File: src/rtl/serial_word_receiver.sv
// Serial-to-word receiver: collects en-qualified bits into WIDTH-bit words on a valid/ready port.
// Optional even-parity framing bit enabled by `define PARITY_CHECK_EN.
module serial_word_receiver #(
  parameter int WIDTH     = 8,
  parameter bit LSB_FIRST = 1'b1
) (
  input  logic             clk,
  input  logic             rst_n,
  input  logic             en,
  input  logic             d,
  input  logic             clr,
  output logic [WIDTH-1:0] out_data,
  output logic             out_valid,
  input  logic             out_ready,
  output logic             overrun,
  output logic             parity_err
);

`ifdef PARITY_CHECK_EN
  localparam int FRAME = WIDTH + 1;
`else
  localparam int FRAME = WIDTH;
`endif
  localparam int CNT_W = $clog2(FRAME);
  localparam logic [CNT_W-1:0] LAST_CNT = CNT_W'(FRAME - 1);

  logic [CNT_W-1:0] r_bit_cnt;
  logic [WIDTH-1:0] r_shift;
  logic [WIDTH-1:0] r_out_data;
  logic             r_out_valid;
  logic             r_overrun;

  logic             w_bit;
  logic             w_data_bit;
  logic             w_last;
  logic             w_accept;
  logic             w_load;
  logic             w_drop;
  logic [WIDTH-1:0] w_shift_in;
  logic [WIDTH-1:0] w_word;

  // clr outranks en: the bit presented alongside clr is discarded.
  assign w_bit  = en & ~clr;
  assign w_last = w_bit & (r_bit_cnt == LAST_CNT);

  generate
    if (LSB_FIRST) begin : g_lsb_first
      assign w_shift_in = {d, r_shift[WIDTH-1:1]};
    end else begin : g_msb_first
      assign w_shift_in = {r_shift[WIDTH-2:0], d};
    end
  endgenerate

`ifdef PARITY_CHECK_EN
  logic r_parity_err;

  // The trailing parity bit is never shifted in; the data word is already complete.
  assign w_data_bit = w_bit & (r_bit_cnt < CNT_W'(WIDTH));
  assign w_word     = r_shift;
`else
  assign w_data_bit = w_bit;
  assign w_word     = w_shift_in;
`endif

  assign w_accept = r_out_valid & out_ready;
  assign w_load   = w_last & (~r_out_valid | out_ready);
  assign w_drop   = w_last & r_out_valid & ~out_ready;

  always_ff @(posedge clk or negedge rst_n) begin
    if (!rst_n) begin
      r_bit_cnt <= '0;
      r_shift   <= '0;
    end else if (clr || w_last) begin
      r_bit_cnt <= '0;
      r_shift   <= '0;
    end else if (w_bit) begin
      r_bit_cnt <= r_bit_cnt + 1'b1;
      if (w_data_bit) begin
        r_shift <= w_shift_in;
      end
    end
  end

  always_ff @(posedge clk or negedge rst_n) begin
    if (!rst_n) begin
      r_out_data  <= '0;
      r_out_valid <= 1'b0;
      r_overrun   <= 1'b0;
    end else begin
      if (w_load) begin
        r_out_data  <= w_word;
        r_out_valid <= 1'b1;
      end else if (w_accept) begin
        r_out_valid <= 1'b0;
      end
      if (w_drop) begin
        r_overrun <= 1'b1;
      end
    end
  end

`ifdef PARITY_CHECK_EN
  // Even parity over data plus parity bit; only words actually loaded update it.
  always_ff @(posedge clk or negedge rst_n) begin
    if (!rst_n) begin
      r_parity_err <= 1'b0;
    end else if (w_load) begin
      r_parity_err <= (^r_shift) ^ d;
    end
  end

  assign parity_err = r_parity_err;
`else
  assign parity_err = 1'b0;
`endif

  assign out_data  = r_out_data;
  assign out_valid = r_out_valid;
  assign overrun   = r_overrun;

endmodule

File: config.mk
export PLATFORM = ihp-sg13g2
export DESIGN_NAME = serial_word_receiver
export DESIGN_NICKNAME = d
export VERILOG_FILES = /design/src/rtl/serial_word_receiver.sv
export SDC_FILE = /design/constraint.sdc
export NUM_CORES = 1
export LEC_CHECK = 0
export ABC_AREA = 0
export BUFFER_PORTS_ARGS = -buffer_cell sg13g2_buf_2
export CAP_MARGIN = 40
export CORE_AREA = 22 22 85 88
export CTS_CLUSTER_SIZE = 5
export DETAILED_ROUTE_END_ITERATION = 7
export DIE_AREA = 0 0 107 110
export PLACE_DENSITY = 0.67
export RECOVER_POWER = 25
export SYNTH_ARGS = -nofsm -noshare
export SYNTH_HDL_FRONTEND = slang
export SYNTH_SLANG_ARGS = --single-unit
export TNS_END_PERCENT = 50
File: constraint.sdc
create_clock -name clk -period 2.6 [get_ports clk]
set_clock_uncertainty 0.2 [all_clocks]
set_input_delay 0.13 -clock clk [delete_from_list [all_inputs] [get_ports clk]]
set_output_delay 0.13 -clock clk [all_outputs]
set_load 0.02 [all_outputs]
==> flow_metrics.py, run 1 <==
metrics = {
    "clock_tree": {
        "clkLatencyLatePin_ps": 180,
        "cts_setup_buffers": 0,
        "clock_sinks": 20,
        "clk_pin_slew_ps": 50,
        "htreeDepth": 2,
        "cts_buffers": 5,
        "cts_resized": 0,
        "cts_max_path_buffers": 2,
        "cts_tree": "built",
        "clockRootBuffer": "buf_2",
    },
    "critical_path": {
        "cp_data_required_time_ps": 2470,
        "rrSetupSlack_ps": 1290,
        "worstPathArrival_ps": 1300,
        "critPathLaunchType": "input pin",
        "critical_path.top_delay_family": "simple AND/OR/NAND/NOR gates",
        "worstReg2RegEnd": "out_data[2]$_DFFE_PN0P_",
        "crit_buf_inv": 2,
        "crit_slowest_cell": "dlygate4sd3_1",
        "worstSetupPathType": "input pin to flip-flop",
        "cp_max_fo": 8,
        "cp-end-kind": "flip-flop",
        "slowest_delay_ps": 360,
        "r2r_start": "r_bit_cnt[0]$_DFFE_PN0P_",
        "path_cells": "dlygate4sd3_1, buf_2, nand2b_1, nor3_2, mux2_1",
        "r2r.worst_path.cells": 3,
        "startpoint": "clr",
    },
    "run": {
        "maxCapViolCount": 0,
    },
    "floorplan": {
        "initial_core_util": 0.3637,
        "dieHeight_um": 110,
        "coreArea_um2": 4041,
        "boundaryPins": 17,
        "die_area_um2": 11770,
        "rows": 17,
        "tap_cells": 0,
        "die_w_um": 107,
    },
    "timing": {
        "tightest_slew_ps": 360.0,
        "hold_viol_final": 0,
        "drv_fanout": 0,
        "max_freq_ghz": 0.7001,
        "setup_viol": 0,
        "tns_ps": 0,
        "period_minus_slack_ps": 1428,
        "period_share": 0.5494,
        "relSlewSlack": 0.8564,
        "slew_viol_final": 0,
        "rsz0062_at_grt": "no",
    },
    "finish": {
        "num_antenna_cells": 0,
        "mostFrequentLayoutCells": "20 x dfrbpq_1, 13 x buf_2, 9 x buf_1",
        "syn_to_final_growth_pct": 17.53,
        "final_nets": 103,
        "fill_cells": 259,
        "final_common_cell": "dfrbpq_1",
        "drive_gt1_frac": 0.1474,
    },
    "status": {
        "outcome": "finished clean",
    },
    "detailed_routing": {
        "num_vias": 529,
        "final_antenna_net_count": 0,
        "viasPerCell": 5.568,
        "drc_errors": 0,
        "firstDrtPassIters": 4,
        "wl_per_cell_um": 23.68,
        "wl_um": 2250,
        "drtIter0Drc": 34,
    },
    "pwr": {
        "vdd_drop_max_mv": 2.890,
        "power_density_nw_per_um2": 313.8,
        "leakagePower_nw": 149.4,
        "finalPower_uw": 542.0,
    },
    "placement": {
        "gp_congestion": 0.5100,
        "dp_hpwl_um": 1689,
        "portBuffers": 15,
    },
    "yosys": {
        "ys_seq_area_frac": 0.6667,
        "synth_nets": 75,
        "ys_ff_latch": 20,
        "syn_inst": 69,
        "synth_cell_type_count": 16,
        "syn_avg_cell_area_um2": 21.30,
        "syn_area_um2": 1470,
        "yosys_warnings": 1,
    },
    "global_route": {
        "antenna_found_initial": 0,
        "grt_util_all_layers": 0.02920,
        "grt_pass1_vias": 581,
        "grt_max_degree": 9,
        "overflow": 0,
        "grt_pass1_wl_um": 3549,
    },
    "worst_hold_path": {
        "whs_path_depth": 2,
        "holdCritStartpoint": "r_shift[1]$_DFFE_PN0P_",
        "hold_path.class": "flip-flop to flip-flop",
        "min_to": "r_shift[1]$_DFFE_PN0P_",
    },
}
tightest hold or removal path, stage by stage (launching register included):
cell and delay, ps:
dfrbpq_1 190, nand2_1 40, o21ai_1 40
registers in the layout (all words and copies together) (netlist names):
signal     count
out_data       8
r_shift        7
r_bit_cnt      3
out_valid      1
overrun        1
cell usage after synthesis:
cell type  count  share of area
nor2b_1        1         0.0062
or2_1          1         0.0062
tielo          1         0.0049
nand2b_1       3          0.019
nor2_1         4          0.020
nand3_1        2          0.012
nor3_2         1          0.011
xnor2_1        1         0.0099
inv_1          7          0.026
nand2_1        8          0.040
nor3_1         1         0.0062
o21ai_1        8          0.049
mux2_1         8          0.099
xor2_1         2          0.020
dfrbpq_1      20           0.67
buf_1          1         0.0049
routing by layer:
| layer | track usage | wire length, µm | part of all wire | up-vias |
|---|---|---|---|---|
| Metal5 | 0 | 0 | 0 | - |
| Metal4 | 0 | 9 | 0.0040 | 0 |
| Metal3 | 0.05096 | 1028 | 0.46 | 4 |
| Metal2 | 0.06740 | 1211 | 0.54 | 235 |
| Metal1 | - | - | - | 290 |
report_power, final:
group | switching (mW) | internal [mW]
clock network | 0.0588 | 0.0382
registers | 0.00264 | 0.420
logic | 0.0120 | 0.0102
total | 0.0734 | 0.468
metrics by stage:
step           area (µm²)  std cells  setup slack (ps)    util  hold WS (ps)
2_1_floorplan        1470         69              1426       -        -14.15
3_3_place_gp         1613         85              1335  0.3992         77.53
3_5_place_dp         1613         85              1302  0.3992         79.85
4_1_cts              1740         95              1185  0.4306         94.22
5_1_grt              1727         95              1134  0.4275         130.9
6_report             1727         95              1172  0.4275         93.83
worst max-delay path by stage:
stage                              endpoint  depth (start not counted)
CTS                 out_data[2]$_DFFE_PN0P_                          5
global route        out_data[1]$_DFFE_PN0P_                          5
finish              out_data[2]$_DFFE_PN0P_                          5
global placement    out_data[2]$_DFFE_PN0P_                          3
detailed placement  out_data[7]$_DFFE_PN0P_                          3
floorplan           out_data[0]$_DFFE_PN0P_                          3
layout make-up:
type                       instances  area [µm²]  area share
multi-input combinational         40       437.3      0.2532
tie                                1       7.258    0.004202
timing repair buffer              22       219.5      0.1271
sequential                        20       979.8      0.5672
clock buffer                       5       45.36     0.02626
inverter                           7       38.10     0.02206
timing repair:
action / CTS / global route
hold buffers: 5 / 0
endpoints found under the hold margin: 12 / 0
endpoints found under the setup margin: 0 / 0
logic make-up (layout without fill, tap and decap cells):
logic type             count (synthesis)  in the layout  synth area share
AND/OR/NAND/NOR                       21             21            0.1198
flip-flops                            20             20            0.6667
AO/OA/AOI/OAI                          8              8           0.04938
multiplexers                           8              8           0.09877
buffers and inverters                  8             34           0.03086
XOR/XNOR                               3              3           0.02963
other                                  1              1          0.004938
Power figures use the tool's default switching activity.
==> run 2, diff against run 1 <==
PLACE_DENSITY = 0.7   (was 0.67)
clock period = 1.3 ns   (was 2.6 ns; I/O delays follow)
==> run 2 against run 1 <==
Compared with the run above:
- wire length is 4.2% lower
- count of clock-buffer cells in the layout stayed put
- sequential share of layout area is 1.1 points lower
- worst hold slack worse by 3.8 ps
- highest routed layer is now Metal3
- sequential power is 100% higher
- non-clock buffer count is 3 higher
- critical path depth is 1 higher
- critical endpoint is now out_data[3]$_DFFE_PN0P_
==> flow_metrics.py, run 2 (synthesized netlist as in run 1, its figures left out) <==
metrics = {
    "global_route": {
        "antenna_found_initial": 0,
        "grt_pass1_wl_um": 3384,
        "grt_util_all_layers": 0.02759,
        "overflow": 0,
        "grt_max_degree": 9,
        "grt_pass1_vias": 558,
    },
    "floorplan": {
        "die_area_um2": 11770,
        "tap_cells": 0,
        "rows": 17,
        "coreArea_um2": 4041,
        "die_w_um": 107,
        "boundaryPins": 17,
        "dieHeight_um": 110,
        "initial_core_util": 0.3637,
    },
    "finish": {
        "final_common_cell": "dfrbpq_1",
        "num_antenna_cells": 0,
        "largest_reg_flops": 8,
        "instances_no_fill": 98,
        "mostFrequentLayoutCells": "20 x dfrbpq_1, 12 x buf_1, 11 x buf_2",
        "post-route-cell-area_um2": 1762,
        "drive_gt1_frac": 0.1327,
        "syn_to_final_growth_pct": 19.88,
        "final_nets": 106,
        "fin_util": 0.4360,
    },
    "detailed_routing": {
        "final_antenna_net_count": 0,
        "wl_um": 2156,
        "wl_per_cell_um": 22.00,
        "viasPerCell": 5.408,
        "drc_errors": 0,
        "drtIter0Drc": 11,
        "num_vias": 530,
        "firstDrtPassIters": 2,
    },
    "critical_path": {
        "worstPathArrival_ps": 1120,
        "worstSetupPathType": "input pin to flip-flop",
        "cp-end-kind": "flip-flop",
        "cp_data_required_time_ps": 1170,
        "cp_max_fo": 7,
        "critPathLaunchType": "input pin",
    },
    "timing": {
        "period_share": 0.9585,
        "period_minus_slack_ps": 1246,
        "hold_viol_final": 0,
        "relSlewSlack": 0.8964,
        "slew_viol_final": 0,
        "tightest_slew_ps": 259.7,
        "setup_slack_ps": 53.95,
        "rsz0062_at_grt": "no",
        "max_freq_ghz": 0.8025,
        "setup_viol": 0,
        "tns_ps": 0,
        "drv_fanout": 0,
    },
    "clock_tree": {
        "htreeDepth": 2,
        "cts_tree": "built",
        "clock_sinks": 20,
        "clockRootBuffer": "buf_2",
        "cts_setup_buffers": 0,
        "clkLatencyLatePin_ps": 190,
        "clk_pin_slew_ps": 50,
        "cts_buffers": 5,
        "cts_max_path_buffers": 2,
    },
    "placement": {
        "portBuffers": 15,
        "post-place-ws_ps": 160.6,
        "placed_cells": 87,
        "dp_hpwl_um": 1615,
        "placedInstanceArea_um2": 1629,
        "gp_congestion": 0.4864,
    },
    "pwr": {
        "vdd_drop_max_mv": 1.606,
        "power_density_nw_per_um2": 617.7,
        "clkPwrFrac": 0.180,
        "internal_power_uw": 939.9,
        "seqPwrFrac": 0.777,
        "leakagePower_nw": 149.8,
        "pwr-share-comb": 0.043,
        "p_sw_frac": 0.1361,
        "switchingPower_uw": 148.2,
    },
    "status": {
        "outcome": "finished clean",
    },
    "run": {
        "maxCapViolCount": 0,
    },
    "worst_hold_path": {
        "hold_path.class": "flip-flop to flip-flop",
    },
}
## run 2: cell count changes in the layout (fill, tap and decap cells not counted)
cell           previous run  this run
buf_4                     0         1
buf_2                    13        11
dlygate4sd3_1             5         6
buf_1                     9        12
## run 2: power groups by stage
stage	logic, mW	clock network (mW)	registers (mW)
after global placement	0.0349	0	0.859
after detailed placement	0.0354	0	0.859
final	0.0472	0.196	0.845
after floorplan	0.0157	0	0.859
after global routing	0.0517	0.220	0.844
after CTS	0.0481	0.205	0.845
## run 2: what timing repair did
item,4_1_cts,5_1_grt
endpoints found under the setup margin,0,7
hold buffers,6,0
endpoints found under the hold margin,16,0
gates resized for setup,0,1
## run 2: cell type report
| cell class | count | area (µm²) |
|---|---|---|
| Fill cell | 251 | 2279 |
| Inverter | 7 | 38.10 |
| Timing Repair Buffer | 25 | 254.0 |
| Tie cell | 1 | 7.258 |
| Multi-Input combinational cell | 40 | 437.3 |
| Clock buffer | 5 | 45.36 |
| Sequential cell | 20 | 979.8 |
## run 2: worst max-delay path, stage by stage
cell and delay (ps):
dlygate4sd3_1 360, buf_2 100, nand2b_1 140, nor3_2 140
buf_4 150, mux2_1 160
## run 2: layer usage
metal / routed length, µm / vias to the layer above / track usage
Metal1: - / 298 / -
Metal2: 1110 / 232 / 0.06332
Metal3: 1046 / 0 / 0.04841
Metal4: 0 / 0 / 0
Metal5: 0 / - / 0
## run 2: final timing paths
check / from / endpoint / slack, ps / cells past startpoint
worst max-delay path: clr / out_data[3]$_DFFE_PN0P_ / 50 / 6
worst min-delay path: r_shift[1]$_DFFE_PN0P_ / r_shift[1]$_DFFE_PN0P_ / 90 / 2
min in group asynchronous: rst_n / out_data[1]$_DFFE_PN0P_ / 310 / 2
worst max register to register: r_bit_cnt[0]$_DFFE_PN0P_ / out_data[3]$_DFFE_PN0P_ / 170 / 4
worst min register to register: r_shift[1]$_DFFE_PN0P_ / r_shift[1]$_DFFE_PN0P_ / 90 / 2
max in group asynchronous: rst_n / r_shift[7]$_DFFE_PN0P_ / 300 / 3
## run 2: per-stage QoR
stage / hold WS (ps) / total power [mW]
after global routing: 114.8 / 1.116
after global placement: 19.36 / 0.8934
final: 90.04 / 1.088
after detailed placement: 20.44 / 0.8943
after CTS: 95.02 / 1.097
after floorplan: -79.15 / 0.8747
==> run 3, diff against run 2 <==
ABC_AREA = 1   (was 0)
PLACE_DENSITY = 0.73   (was 0.7)
==> run 3 against run 2 <==
Compared with the run above:
- area after synthesis up 6.4%
- cell area rose by 4.0%
- first-iteration DRC count grew to 2.8 times the previous value
- synthesized cell count up 30%
- die area unchanged
- register-to-register slack improved by 100 ps
- clock power about the same
- count of clock-buffer cells in the layout unchanged
- critical path type unchanged
- critical endpoint unchanged
- largest power group unchanged
- highest routed layer is now Metal4
==> flow_metrics.py, run 3 <==
metrics = {
    "yosys": {
        "netlist.area_leader.share": 0.6265,
        "yosysMostFrequentCell": "nand2_1",
        "synth_flop_cell": "dfrbpq_1",
        "synthTopCellsByArea": "dfrbpq_1 63%, nand2_1 11%, nand4_1 6.3%, o21ai_1 5.2%, inv_1 3.5%",
        "ys_seq_area_frac": 0.6265,
        "syn_avg_cell_area_um2": 17.38,
        "yosys_warnings": 1,
        "syn_area_um2": 1564,
        "synth_cell_type_count": 16,
        "synth_top_area_cell": "dfrbpq_1",
        "synth_top_cells_by_count": "24 x nand2_1, 20 x dfrbpq_1, 10 x inv_1",
        "synth_nets": 96,
        "syn_inst": 90,
        "ys_ff_latch": 20,
    },
    "global_route": {
        "overflow": 0,
        "grt_util_all_layers": 0.03235,
        "grt_pass1_wl_um": 4089,
        "antenna_found_initial": 0,
        "grt_pass1_vias": 705,
        "grt_max_degree": 9,
    },
    "detailed_routing": {
        "firstDrtPassIters": 4,
        "num_vias": 671,
        "viasPerCell": 5.639,
        "wl_um": 2467,
        "final_antenna_net_count": 0,
        "wl_per_cell_um": 20.73,
        "drtIter0Drc": 31,
        "drc_errors": 0,
    },
    "placement": {
        "gp_congestion": 0.4650,
        "portBuffers": 15,
        "dp_hpwl_um": 1953,
    },
    "finish": {
        "final_nets": 127,
        "largest_reg_flops": 8,
        "mostFrequentLayoutCells": "24 x nand2_1, 20 x dfrbpq_1, 15 x buf_1",
        "regArea_um2": 979.8,
        "multi_input_area_um2": 491.7,
        "fin_util": 0.4535,
        "num_antenna_cells": 0,
        "syn_to_final_growth_pct": 17.17,
        "final_common_cell": "nand2_1",
        "fill_cells": 247,
        "drive_gt1_frac": 0.1429,
    },
    "floorplan": {
        "coreArea_um2": 4041,
        "die_w_um": 107,
        "initial_core_util": 0.3871,
        "dieHeight_um": 110,
        "rows": 17,
        "tap_cells": 0,
        "die_area_um2": 11770,
        "boundaryPins": 17,
    },
    "timing": {
        "slew_viol_final": 0,
        "tns_ps": 0,
        "period_minus_slack_ps": 1157,
        "rsz0062_at_grt": "no",
        "hold_viol_final": 0,
        "drv_fanout": 0,
        "tightest_slew_ps": 229.7,
        "period_share": 0.8902,
        "relSlewSlack": 0.9084,
        "max_freq_ghz": 0.8641,
        "setup_viol": 0,
    },
    "critical_path": {
        "worstSetupPathType": "input pin to flip-flop",
        "cp-end-kind": "flip-flop",
        "cp_data_required_time_ps": 1160,
        "worstPathArrival_ps": 1020,
        "cp_max_fo": 7,
        "critPathLaunchType": "input pin",
    },
    "run": {
        "maxCapViolCount": 0,
    },
    "clock_tree": {
        "clockRootBuffer": "buf_2",
        "htreeDepth": 2,
        "cts_buffers": 5,
        "clkLatencyLatePin_ps": 180,
        "clk_pin_slew_ps": 60,
        "cts_setup_buffers": 0,
        "cts_tree": "built",
        "cts_max_path_buffers": 2,
        "clock_sinks": 20,
    },
    "worst_hold_path": {
        "hold_path.class": "flip-flop to flip-flop",
    },
    "pwr": {
        "leakagePower_nw": 145.2,
        "vdd_drop_max_mv": 4.298,
        "power_density_nw_per_um2": 589.3,
    },
    "status": {
        "outcome": "finished clean",
    },
}
[run 3: metal layers]
layer / part of all wire / GRT usage / wire length, µm / up-vias
Metal5: 0 / 0 / 0 / -
Metal2: 0.54 / 0.08129 / 1333 / 293
Metal4: 0.0053 / 0 / 13 / 0
Metal1: - / - / - / 374
Metal3: 0.45 / 0.05127 / 1119 / 4
[run 3: area by class of cell]
cell class	instances	share of cell area
clock buffers	5	0.02475
inverters	10	0.02970
multi-input cells	56	0.2683
flip-flops and latches	20	0.5347
tie cells	1	0.003960
repair buffers	27	0.1386
[run 3: power by group]
part,internal (mW),switching (mW)
Clock,0.0764,0.118
Combinational,0.0180,0.0264
Sequential,0.837,0.00411
[run 3: per-stage QoR]
stage,cell area (µm²),worst slack (ps),cells,power (mW),hold slack [ps]
2_1_floorplan,1564,328.4,90,0.8715,-37.99
3_5_place_dp,1720,265.9,109,0.8902,50.23
3_3_place_gp,1720,304.6,109,0.8887,53.75
4_1_cts,1847,130.3,119,1.084,92.83
5_1_grt,1833,50.12,119,1.110,110.1
6_report,1833,142.7,119,1.080,85.67
[run 3: logic make-up (layout without fill, tap and decap cells)]
logic type      count (synthesis)  in the layout  share of synthesized area
simple gates                   46             46                     0.2552
buf+inv                        13             42                    0.05453
other cells                     1              1                   0.004640
compound gates                 10             10                    0.05914
flops                          20             20                     0.6265
[run 3: critical path, cell delays in order]
cell and delay, ps:
dlygate4sd3_1 340, buf_2 70, inv_1 30, nor2_2 120, buf_1 180, nand4_1 140, nand2_1 60
[run 3: what timing repair did]
| action | 4_1_cts | 5_1_grt |
|---|---|---|
| hold buffers | 5 | 0 |
| gates resized for setup | 0 | 1 |
| endpoints found under the hold margin | 14 | 0 |
| setup endpoints to repair | 0 | 2 |
[run 3: worst paths after layout]
| path | cells past startpoint | slack [ps] | start | endpoint |
|---|---|---|---|---|
| setup / recovery | 7 | 140 | en | out_data[3]$_DFFE_PN0P_ |
| hold / removal | 1 | 90 | overrun$_DFFE_PN0P_ | overrun$_DFFE_PN0P_ |
| setup reg to reg | 5 | 270 | r_bit_cnt[0]$_DFFE_PN0P_ | out_data[3]$_DFFE_PN0P_ |
| hold reg to reg | 1 | 90 | overrun$_DFFE_PN0P_ | overrun$_DFFE_PN0P_ |
| max in group asynchronous | 3 | 300 | rst_n | out_data[2]$_DFFE_PN0P_ |
| min in group asynchronous | 2 | 310 | rst_n | out_data[7]$_DFFE_PN0P_ |
